$ cat src/rtl/ov7670_pixel_capture.sv
// OV7670 RGB444 capture front end: frame alignment, byte pairing, pixel/line/frame strobes.
// Define CAPTURE_CHECK_EN to build the line-length and frame-length error strobes.
module ov7670_pixel_capture #(
  parameter int unsigned H_PIXELS = 640,
  parameter int unsigned V_LINES  = 480
) (
  input  logic        clk,
  input  logic        reset,
  input  logic        capture,
  input  logic        vref,
  input  logic        href,
  input  logic [7:0]  d,
  output logic        pix_valid,
  output logic [11:0] pix_rgb,
  output logic        line_end,
  output logic [9:0]  pix_cnt,
  output logic [8:0]  line_cnt,
  output logic        frame_start,
  output logic        frame_end,
  output logic        busy,
  output logic        err_line,
  output logic        err_frame
);

  typedef enum logic [1:0] {StIdle, StWaitBlank, StWaitFrame, StActive} state_e;

  state_e     state_q;
  logic       phase_q;
  logic       href_q;
  logic [7:0] hi_q;
  logic [9:0] pix_ctr_q;

  logic       line_done;
  logic [9:0] pix_ctr_inc;
  logic [8:0] line_cnt_inc;
  logic       unused_lsbs;

  // A line closes when href falls, or when vref rises while a line is still open.
  assign line_done    = (state_q == StActive) && href_q && (vref || !href);
  assign pix_ctr_inc  = (&pix_ctr_q) ? pix_ctr_q : pix_ctr_q + 10'd1;
  assign line_cnt_inc = (&line_cnt) ? line_cnt : line_cnt + 9'd1;
  assign unused_lsbs  = ^d[3:0];

  always_ff @(posedge clk or posedge reset) begin
    if (reset) begin
      state_q     <= StIdle;
      phase_q     <= 1'b0;
      href_q      <= 1'b0;
      hi_q        <= 8'h00;
      pix_ctr_q   <= 10'd0;
      pix_valid   <= 1'b0;
      pix_rgb     <= 12'h000;
      line_end    <= 1'b0;
      pix_cnt     <= 10'd0;
      line_cnt    <= 9'd0;
      frame_start <= 1'b0;
      frame_end   <= 1'b0;
      busy        <= 1'b0;
    end else begin
      pix_valid   <= 1'b0;
      line_end    <= 1'b0;
      frame_start <= 1'b0;
      frame_end   <= 1'b0;

      if (line_done) begin
        line_end  <= 1'b1;
        pix_cnt   <= pix_ctr_q;
        pix_ctr_q <= 10'd0;
        line_cnt  <= line_cnt_inc;
      end

      case (state_q)
        StIdle: begin
          if (capture) begin
            state_q <= StWaitBlank;
            busy    <= 1'b1;
          end
        end
        StWaitBlank: begin
          if (vref) state_q <= StWaitFrame;
        end
        StWaitFrame: begin
          if (!vref) begin
            state_q     <= StActive;
            frame_start <= 1'b1;
            line_cnt    <= 9'd0;
            phase_q     <= 1'b0;
            hi_q        <= 8'h00;
            pix_ctr_q   <= 10'd0;
          end
        end
        StActive: begin
          if (vref) begin
            // The byte sampled on this edge belongs to blanking and is ignored.
            frame_end <= 1'b1;
            phase_q   <= 1'b0;
            href_q    <= 1'b0;
            state_q   <= capture ? StWaitFrame : StIdle;
            busy      <= capture;
          end else begin
            href_q <= href;
            if (href) begin
              phase_q <= ~phase_q;
              if (!phase_q) begin
                hi_q <= d;
              end else begin
                pix_valid <= 1'b1;
                pix_rgb   <= {hi_q, d[7:4]};
                pix_ctr_q <= pix_ctr_inc;
              end
            end else begin
              phase_q <= 1'b0;
            end
          end
        end
        default: begin
          state_q <= StIdle;
          busy    <= 1'b0;
        end
      endcase
    end
  end

`ifdef CAPTURE_CHECK_EN
  logic       err_line_q;
  logic       err_frame_q;
  logic [8:0] frame_lines;

  // A line terminated by vref counts towards the frame being closed.
  assign frame_lines = line_done ? line_cnt_inc : line_cnt;

  always_ff @(posedge clk or posedge reset) begin
    if (reset) begin
      err_line_q  <= 1'b0;
      err_frame_q <= 1'b0;
    end else begin
      err_line_q  <= line_done && ((pix_ctr_q != 10'(H_PIXELS)) || phase_q);
      err_frame_q <= (state_q == StActive) && vref && (frame_lines != 9'(V_LINES));
    end
  end

  assign err_line  = err_line_q;
  assign err_frame = err_frame_q;
`else
  logic unused_cfg;
  assign unused_cfg = ^{H_PIXELS, V_LINES};
  assign err_line   = 1'b0;
  assign err_frame  = 1'b0;
`endif

endmodule
$ cat config.mk
export PLATFORM = asap7
export DESIGN_NAME = ov7670_pixel_capture
export DESIGN_NICKNAME = d
export VERILOG_FILES = /design/src/rtl/ov7670_pixel_capture.sv
export SDC_FILE = /design/constraint.sdc
export NUM_CORES = 1
export LEC_CHECK = 0
export BUFFER_PORTS_ARGS = -buffer_cell BUFx3_ASAP7_75t_R
export CORE_MARGIN = 1
export CORE_UTILIZATION = 44
export CORNER = TC
export CTS_CLUSTER_DIAMETER = 10
export DETAILED_ROUTE_END_ITERATION = 16
export PLACE_DENSITY = 0.68
export SETUP_SLACK_MARGIN = 50.0
export SYNTH_ARGS = -nofsm -noshare
export SYNTH_HDL_FRONTEND = slang
export SYNTH_SLANG_ARGS = --single-unit
$ cat constraint.sdc
# times in ps, capacitances in fF
create_clock -name clk -period 400 [get_ports clk]
set_input_delay 100 -clock clk [delete_from_list [all_inputs] [get_ports clk]]
set_output_delay 100 -clock clk [all_outputs]
set_load 5 [all_outputs]
==> run_results.csv, run 1 <==
group,metric,value,unit
global_route,m4_usage,0.02384,
setup_path,critPathKind,"reg2reg",
flow_run,drv_cap,0,
setup_path,worstPathRequired,445,ps
clock_tree,cts-buffers-inserted,9,
yosys,ys_ff_latch,58,
min_path,min_path_type,"in2reg",
yosys,synth_comb_area_leader,"simple AND/OR/NAND/NOR gates",
sta,fmaxAchievable,3.023,GHz
setup_path,path_cells,"OR2x2 -> OR4x1 -> BUFx3 -> NAND2x1 -> OA21x2",
sta,rsz0062_at_grt,"false",
global_route,grt_first_pass_wirelength,1216,µm
setup_path,end_kind,"flop",
finish,syn_to_final_growth,22.90,%
sta,worst_slew_pin_slew,251.5,ps
finish,drive_gt1_frac,0.3002,
global_route,grt-busiest-layer,"M2",
sta,fin_hold_ws,60.10,ps
yosys,yosys-top-cells-area,"DFFASRHQNx1, OA21x2, INVx1, NAND2x1, AO21x1",
yosys,synthArstFlopShare,1.000,
yosys,syn-cell-area,42.34,µm²
yosys,syn_inst,301,
drt,routed-via-count,2921,
finish,nets,421,
setup_path,cp_slowest_cell,"DFFASRHQNx1",
floorplan,die-area,139.5,µm²
global_route,grt_start_max_net_pins,59,
clock_tree,cts-root-buf,"BUFx2",
yosys,synth_fa_ha_area_frac,0,
finish,nFillCells,549,
clock_tree,cts_repair_resize_count,0,
clock_tree,htree_levels,3,
sta,final.setup.tns,0,ps
drt,via_per_inst,6.023,
clock_tree,clock-sinks,58,
floorplan,die_h,11.81,µm
drt,drc,0,
clock_tree,cts_tree,"built",
setup_path,max_stage_delay,100,ps
global_route,grt_use_m3,0.1253,
clock_tree,hold_buffers,0,
yosys,synth_warnings,1,
yosys,synth.most_common_cell,"INVx1",
yosys,synth_top_area_frac,0.5193,
place,dp_hpwl,526.4,µm
sta,slew_viol_final,0,
clock_tree,clock_latency,61,ps
floorplan,ios,51,
drt,detailedRoute.firstPassIterationCount,4,
sta,fin_crit_sh,0.8269,
setup_path,worstSetupStartpointType,"flop",
yosys,synth_xor_area_frac,0.01515,
floorplan,core,95.00,µm²
clock_tree,cts_setup_buffers,0,
floorplan,start_util,0.4457,
yosys,yosys.area_share.simple,0.1908,
drt,wl_m3,349,µm
yosys,synth_common_cells,"INVx1, DFFASRHQNx1, NAND2x1, OA21x2, AO21x1",
power_and_ir_drop,pwr_density_cell,13390,mW/mm²
drt,wl_m2,289,µm
sta,max_slew_margin,0.2140,
drt,drtIter0Drc,123,
drt,postRouteAntennaNets,0,
sta,period_minus_slack,330.7,ps
global_route,grt_util_all_layers,0.06780,
sta,finalSetupViolCount,0,
finish,instances_no_fill,485,
place,portBuffers,48,
yosys,yosys.area.top_type,"DFFASRHQNx1",
power_and_ir_drop,max-vdd-ir-drop,3450,µV
global_route,use_m2,0.1587,
global_route,overflow,0,
setup_path,crit_arrival,376,ps
sta,fin_worst_skew,5.635,ps
place,placedCellCount,469,
yosys,synth_compound_area_frac,0.1839,
global_route,first_global_vias,2678,
clock_tree,path_clk_slew,31,ps
yosys,post_synth.cell_area_avg,0.1407,µm²
floorplan,die_w,11.81,µm
power_and_ir_drop,leakage,36.70,nW
finish,antenna_cells,0,
yosys,ys.flop_type,"DFFASRHQNx1",
clock_tree,clock_path_buffers,2,
sta,final_hold_viol_count,0,
finish,stdcell_area,52.04,µm²
drt,post_drt_wl_per_cell,1.515,µm
finish,fin_util,0.5477,
outcome,outcome,"finished, final reports clean",
place,globalplace.congestion,0.5520,
drt,wirelength,735,µm
setup_path,crit_fanout,20,
yosys,synthDistinctLibCells,33,
floorplan,rows,36,
drt,m4_length,60,µm
place,place_area,50.40,µm²
yosys,ys_seq_area_frac,0.5193,
per-stage QoR:
| stage | setup WS, ps | power, W |
|---|---|---|
| floorplan | 94.36 | 0.0004993 |
| global placement | 61.20 | 0.0005745 |
| detailed placement | 56.20 | 0.0005771 |
| CTS | 72.36 | 0.0007012 |
| global route | 62.98 | 0.0007234 |
| finish | 69.26 | 0.0006967 |
worst max-delay path: cells and delay by family (launching register included):
| kind | cells | cell delay, ps |
|---|---|---|
| AO/OA/AOI/OAI | 1 | 23 |
| AND/OR/NAND/NOR | 3 | 131 |
| flip-flops | 1 | 100 |
| buffers and inverters | 1 | 52 |
per-layer routing:
| layer | part of all wire | vias to the layer above |
|---|---|---|
| M7 | 0 | - |
| M6 | 0 | 0 |
| M5 | 0.048 | 0 |
| M4 | 0.082 | 42 |
| M3 | 0.47 | 152 |
| M2 | 0.39 | 1595 |
| M1 | - | 1132 |
power by group:
group / switching, W / leakage [nW] / internal, W
registers: 0.0000357 / 9.39 / 0.000221
clock network: 0.0000638 / 1.94 / 0.0000628
logic: 0.000174 / 25.4 / 0.000139
total: 0.000274 / 36.7 / 0.000423
path summary, 6_finish.rpt:
kind,startpoint,end,slack [ps],cells after the start
worst max-delay path,state_q[0]$_DFFE_PP0P_,pix_rgb[11]$_DFFE_PP0P_,69,5
worst min-delay path,capture,busy$_DFFE_PP0P_,60,2
worst max register to register,state_q[0]$_DFFE_PP0P_,pix_rgb[11]$_DFFE_PP0P_,69,5
worst min register to register,hi_q[0]$_DFFE_PP0P_,pix_rgb[4]$_DFFE_PP0P_,65,2
max in group asynchronous,reset,line_cnt[0]$_DFF_PP0_,256,2
min in group asynchronous,reset,pix_rgb[8]$_DFFE_PP0P_,92,2
layout by cell type, fill, tap and decap left out, types with 2 or more instances in the layout:
cell          n
INVx1        61
DFFASRHQNx1  58
TIEHIx1      58
BUFx3        51
NAND2x1      28
OA21x2       27
AO21x1       20
AND3x1       18
OR3x1        15
OAI21x1       9
BUFx2         9
AND2x2        7
OA211x2       6
NOR2x1        5
OR2x2         5
OR4x1         5
XNOR2x2       3
INVx3         3
OR5x1         2
OR5x2         2
OAI22x1       2
AO32x1        2
TIELOx1       2
BUFx8         2
BUFx10        2
layout make-up:
class                      instances  area, µm²  area share
tap                               72      2.100     0.04035
sequential                        58      21.99      0.4225
tie                               60      2.624     0.05043
timing repair buffer              51      4.461     0.08574
inverter                          62      2.726     0.05240
clock inverter                     3     0.2187    0.004203
clock buffer                      13      1.414     0.02718
multi-input combinational        166      16.50      0.3172
flip-flops by register name, indices dropped and copies added (netlist names), 2 cells and up:
register,flops
hi_q,8
line_cnt,9
pix_cnt,10
pix_ctr_q,10
pix_rgb,12
state_q,2
cell families (layout without fill, tap and decap cells):
group           after synthesis  count (layout)
other cells                   2              60
flops                        58              58
xor+xnor                      4               4
simple gates                 89              89
buf+inv                      75             129
compound gates               73              73
Power figures use the tool's default switching activity.
==> run 2: changes to the inputs <==
==> constraint.sdc (replaced) <==
# times in ps, capacitances in fF
create_clock -name clk -period 340 [get_ports clk]
set_input_delay 85 -clock clk [delete_from_list [all_inputs] [get_ports clk]]
set_output_delay 85 -clock clk [all_outputs]
set_load 5 [all_outputs]
==> run_results.csv, run 2 (synthesis results as in run 1) <==
group,metric,value,unit
outcome,outcome,"finished, final reports clean",
global_route,grt_first_pass_wirelength,1294,µm
setup_path,worstPathRequired,384,ps
min_path,min_path_type,"in2async",
sta,max_slew_margin,0.6933,
global_route,grt_use_m3,0.1371,
floorplan,die_w,11.81,µm
finish,regMostFlops,"pix_rgb",
sta,period_minus_slack,284.0,ps
sta,final_hold_viol_count,0,
global_route,m4_usage,0.02617,
clock_tree,clock_path_buffers,2,
clock_tree,path_clk_slew,30,ps
finish,mostFrequentLayoutCells,"BUFx3, INVx1, DFFASRHQNx1, TIEHIx1, NAND2x1",
finish,nets,434,
power_and_ir_drop,leakage,39.00,nW
floorplan,die_h,11.81,µm
sta,rsz0062_at_grt,"false",
place,place_area,51.22,µm²
power_and_ir_drop,max-vdd-ir-drop,4570,µV
setup_path,crit_fanout,5,
drt,post_drt_wl_per_cell,1.579,µm
drt,drc,0,
global_route,overflow,0,
finish,antenna_cells,0,
setup_path,crit_arrival,328,ps
setup_path,critPathKind,"reg2reg",
setup_path,end_kind,"flop",
sta,fin_crit_sh,0.8352,
finish,drive_gt1_frac,0.3200,
finish,stdcell_area,53.19,µm²
place,globalplace.congestion,0.5151,
drt,via_per_inst,6.159,
global_route,first_global_vias,2797,
sta,finalSetupViolCount,0,
sta,worst_slew_pin_slew,98.14,ps
clock_tree,clock_latency,60,ps
global_route,use_m2,0.1622,
power_and_ir_drop,pwr_density_cell,15520,mW/mm²
global_route,grt_start_max_net_pins,38,
drt,wirelength,785,µm
global_route,grt_util_all_layers,0.07162,
drt,drtIter0Drc,94,
drt,postRouteAntennaNets,0,
global_route,grt-busiest-layer,"M2",
place,dp_hpwl,572,µm
drt,routed-via-count,3061,
sta,fmaxAchievable,3.521,GHz
floorplan,start_util,0.4457,
clock_tree,cts-buffers-inserted,9,
finish,reg_top3,"pix_rgb (12), pix_cnt (10), pix_ctr_q (10)",
floorplan,core,95.00,µm²
finish,final_common_cell,"BUFx3",
sta,final.setup.tns,0,ps
finish,nFillCells,530,
place,portBuffers,48,
finish,fin_util,0.5599,
floorplan,die-area,139.5,µm²
clock_tree,clock-sinks,58,
flow_run,drv_cap,0,
setup_path,worstSetupStartpointType,"flop",
floorplan,rows,36,
sta,fin_worst_skew,5.620,ps
clock_tree,htree_levels,3,
drt,detailedRoute.firstPassIterationCount,4,
floorplan,ios,51,
finish,largest_register_ff_count,12,
sta,slew_viol_final,0,
finish,syn_to_final_growth,25.62,%
clock_tree,cts-root-buf,"BUFx2",
clock_tree,cts_tree,"built",
run 2: changes by cell type in the layout (fill, tap and decap cells not counted):
cell,delta
BUFx3,+11
BUFx10,-1
BUFx8,+1
BUFx2,+1
BUFx6f,+2
INVx3,-2
run 2: where the power goes:
part | internal, W | leakage (nW) | switching [W]
Clock | 0.0000719 | 1.78 | 0.0000712
Combinational | 0.000172 | 27.8 | 0.000219
Sequential | 0.000260 | 9.39 | 0.0000323
run 2: critical path: stages, from the launching register on:
cell	delay, ps
DFFASRHQNx1	66
OR5x1	56
OR5x2	68
NOR2x2	23
OR3x1	23
AO32x2	29
run 2: path summary, 6_finish.rpt:
check | slack (ps) | end | from | cells past startpoint
max reg2reg | 56 | pix_ctr_q[2]$_DFFE_PP0P_ | pix_ctr_q[0]$_DFFE_PP0P_ | 5
max in group asynchronous | 215 | pix_rgb[7]$_DFFE_PP0P_ | reset | 3
min reg2reg | 65 | pix_rgb[8]$_DFFE_PP0P_ | hi_q[4]$_DFFE_PP0P_ | 2
max | 56 | pix_ctr_q[2]$_DFFE_PP0P_ | pix_ctr_q[0]$_DFFE_PP0P_ | 5
min in group clk | 45 | busy$_DFFE_PP0P_ | capture | 2
min | 36 | pix_rgb[5]$_DFFE_PP0P_ | reset | 2
run 2: repair_timing:
action	4_1_cts	5_1_grt
setup buffers	4	1
gates cloned	0	0
hold buffers	0	0
gates resized for setup	0	0
pin swaps	1	0
endpoints found under the setup margin	5	1
run 2: layout make-up:
| type | instances | area [µm²] | area share |
|---|---|---|---|
| repair buffers | 64 | 5.715 | 0.1075 |
| tie cells | 60 | 2.624 | 0.04934 |
| multi-input cells | 166 | 16.50 | 0.3103 |
| well taps | 72 | 2.100 | 0.03947 |
| clock inverters | 1 | 0.07290 | 0.001371 |
| flip-flops and latches | 58 | 21.99 | 0.4134 |
| inverters | 62 | 2.726 | 0.05126 |
| clock buffers | 14 | 1.458 | 0.02741 |
run 2: layer usage:
metal  vias to the layer above  wire [µm]
M7                           -          0
M6                           0          0
M5                           0         38
M4                          38         78
M3                         173        376
M2                        1693        291
M1                        1157          -
run 2: per-stage QoR:
| step | hold WS, ps | cells | total power [W] | setup WS (ps) |
|---|---|---|---|---|
| 2_1_floorplan | 59.41 | 359 | 0.0005876 | 50.14 |
| 4_1_cts | 35.35 | 496 | 0.0008311 | 58.42 |
| 3_3_place_gp | 66.86 | 477 | 0.0006881 | 41.93 |
| 6_report | 36.31 | 497 | 0.0008255 | 56.02 |
| 3_5_place_dp | 65.93 | 477 | 0.0006898 | 38.42 |
| 5_1_grt | 32.85 | 497 | 0.0008565 | 51.75 |
==> run 3: changes to the inputs <==
--- a/config.mk
+++ b/config.mk
@@ -11,7 +11,7 @@
 export CORNER = TC
 export CTS_CLUSTER_DIAMETER = 10
 export DETAILED_ROUTE_END_ITERATION = 16
-export PLACE_DENSITY = 0.68
+export PLACE_DENSITY = 0.7
 export SETUP_SLACK_MARGIN = 50.0
 export SYNTH_ARGS = -nofsm -noshare
 export SYNTH_HDL_FRONTEND = slang
==> constraint.sdc (replaced) <==
# times in ps, capacitances in fF
create_clock -name clk -period 261 [get_ports clk]
set_input_delay 65.25 -clock clk [delete_from_list [all_inputs] [get_ports clk]]
set_output_delay 65.25 -clock clk [all_outputs]
set_load 5 [all_outputs]
==> run_results.csv, run 3 (synthesis results as in run 1) <==
group,metric,value,unit
drt,detailedRoute.firstPassIterationCount,2,
floorplan,die-area,139.5,µm²
place,place_ws,1.498,ps
drt,postRouteAntennaNets,0,
place,dp_hpwl,595.5,µm
global_route,grt_first_pass_wirelength,1352,µm
setup_path,critPathLaunch,"state_q[0]$_DFFE_PP0P_",
min_path,min_path_type,"in2async",
finish,nFillCells,510,
setup_path,crit_fanout,6,
floorplan,die_h,11.81,µm
sta,worst_slew_pin_slew,107.1,ps
sta,slew_viol_final,0,
finish,reg_top3,"pix_rgb (12), pix_cnt (10), pix_ctr_q (10)",
sta,period_minus_slack,261.7,ps
sta,finalSetupViolCount,1,
drt,wirelength,861,µm
power_and_ir_drop,combPwrFrac,0.555,
finish,nets,515,
sta,fin_ws,-0.6627,ps
place,portBuffers,48,
floorplan,die_w,11.81,µm
finish,seqCellArea,21.99,µm²
finish,final_common_cell,"BUFx3",
clock_tree,hold_buffers,0,
clock_tree,path_clk_slew,29,ps
floorplan,ios,51,
finish,largest_register_ff_count,12,
sta,fin_worst_skew,5.231,ps
floorplan,rows,36,
outcome,outcome,"finished, violations left",
place,globalplace.congestion,0.5126,
setup_path,r2r_setup_slack,-0.7,ps
setup_path,crit_arrival,307,ps
setup_path,rr_startpoint,"state_q[0]$_DFFE_PP0P_",
clock_tree,cts_tree,"built",
power_and_ir_drop,pwr_density_cell,19790,mW/mm²
finish,multi_input_area,17.74,µm²
finish,mostFrequentLayoutCells,"BUFx3, DFFASRHQNx1, TIEHIx1, INVx1, OA21x2",
clock_tree,cts-buffers-inserted,9,
setup_path,worstPathRequired,306,ps
sta,final_hold_viol_count,0,
power_and_ir_drop,max-vdd-ir-drop,7864,µV
power_and_ir_drop,p_sw,0.0004677,W
finish,drive_gt1_frac,0.4911,
global_route,grt_util_all_layers,0.07486,
finish,regMostFlops,"pix_rgb",
clock_tree,cts-root-buf,"BUFx2",
flow_run,drv_cap,0,
global_route,first_global_vias,3105,
drt,routed-via-count,3403,
global_route,grt_start_max_net_pins,26,
sta,final.setup.tns,-0.6627,ps
clock_tree,clock_latency,62,ps
power_and_ir_drop,p_seq_frac,0.298,
outcome,violations,"setup timing",
finish,syn_to_final_growth,50.35,%
setup_path,worstSetupStartpointType,"flop",
floorplan,core,95.00,µm²
setup_path,critPathKind,"reg2reg",
sta,fin_hold_ws,19.14,ps
drt,via_per_inst,5.898,
power_and_ir_drop,intPower,0.0007920,W
power_and_ir_drop,switching_share,0.3713,
global_route,overflow,0,
drt,post_drt_wl_per_cell,1.492,µm
clock_tree,clock-sinks,58,
floorplan,start_util,0.4457,
power_and_ir_drop,finalPower,0.001260,W
power_and_ir_drop,leakage,59.83,nW
finish,antenna_cells,0,
sta,fmaxAchievable,3.822,GHz
drt,drc,0,
setup_path,end_kind,"flop",
sta,rsz0062_at_grt,"true",
sta,fin_crit_sh,1.003,
drt,drtIter0Drc,62,
clock_tree,clock_path_buffers,2,
place,placedCellCount,505,
clock_tree,htree_levels,3,
finish,instances_no_fill,577,
power_and_ir_drop,clkPwrFrac,0.146,
sta,max_slew_margin,0.6654,
[run 3: final timing paths]
| check | end | cells after the start |
|---|---|---|
| min | line_cnt[8]$_DFF_PP0_ | 2 |
| max reg2reg | line_cnt[7]$_DFF_PP0_ | 6 |
| max in group asynchronous | pix_ctr_q[3]$_DFFE_PP0P_ | 3 |
| min reg2reg | pix_ctr_q[9]$_DFFE_PP0P_ | 1 |
| min in group clk | frame_end$_DFF_PP0_ | 2 |
| max | line_cnt[7]$_DFF_PP0_ | 6 |
[run 3: power groups by stage]
| stage | Combinational, W | Sequential [W] | Clock [W] |
|---|---|---|---|
| final | 0.000700 | 0.000376 | 0.000185 |
| after global routing | 0.000727 | 0.000380 | 0.000195 |
| after CTS | 0.000607 | 0.000376 | 0.000186 |
| after detailed placement | 0.000532 | 0.000385 | 0 |
| after global placement | 0.000529 | 0.000384 | 0 |
| after floorplan | 0.000395 | 0.000384 | 0 |
[run 3: what timing repair did]
action                     in CTS  in global routing
pin swaps                      19                 34
setup buffers                  30                 23
setup endpoints to repair      90                 91
gates cloned                    2                  3
resized for setup              36                 41
[run 3: layout make-up]
| type | instances | area share |
|---|---|---|
| clock inverter | 1 | 0.001145 |
| tie | 60 | 0.04123 |
| multi-input combinational | 166 | 0.2787 |
| inverter | 62 | 0.04856 |
| clock buffer | 13 | 0.02222 |
| sequential | 58 | 0.3454 |
| tap | 72 | 0.03298 |
| timing repair buffer | 145 | 0.2297 |
[run 3: through the flow]
step | cell area (µm²) | utilization
6_report | 63.66 | 0.6700
5_1_grt | 63.66 | 0.6700
4_1_cts | 59.43 | 0.6255
3_5_place_dp | 54.02 | 0.5686
3_3_place_gp | 54.02 | 0.5686
2_1_floorplan | 45.72 | -
[run 3: worst max-delay path: stages (launching register included)]
cell,delay (ps)
DFFASRHQNx1,68
OR2x6,34
AO211x2,34
OR4x1,47
BUFx3,23
OAI21x1,11
OA211x2,27
[run 3: metal layers]
layer / routed length [µm] / up-vias / track usage
M7: 0 / - / 0
M4: 83 / 37 / 0.02501
M5: 31 / 0 / 0.02771
M1: - / 1318 / -
M6: 0 / 0 / 0
M2: 313 / 1860 / 0.1677
M3: 432 / 188 / 0.1489
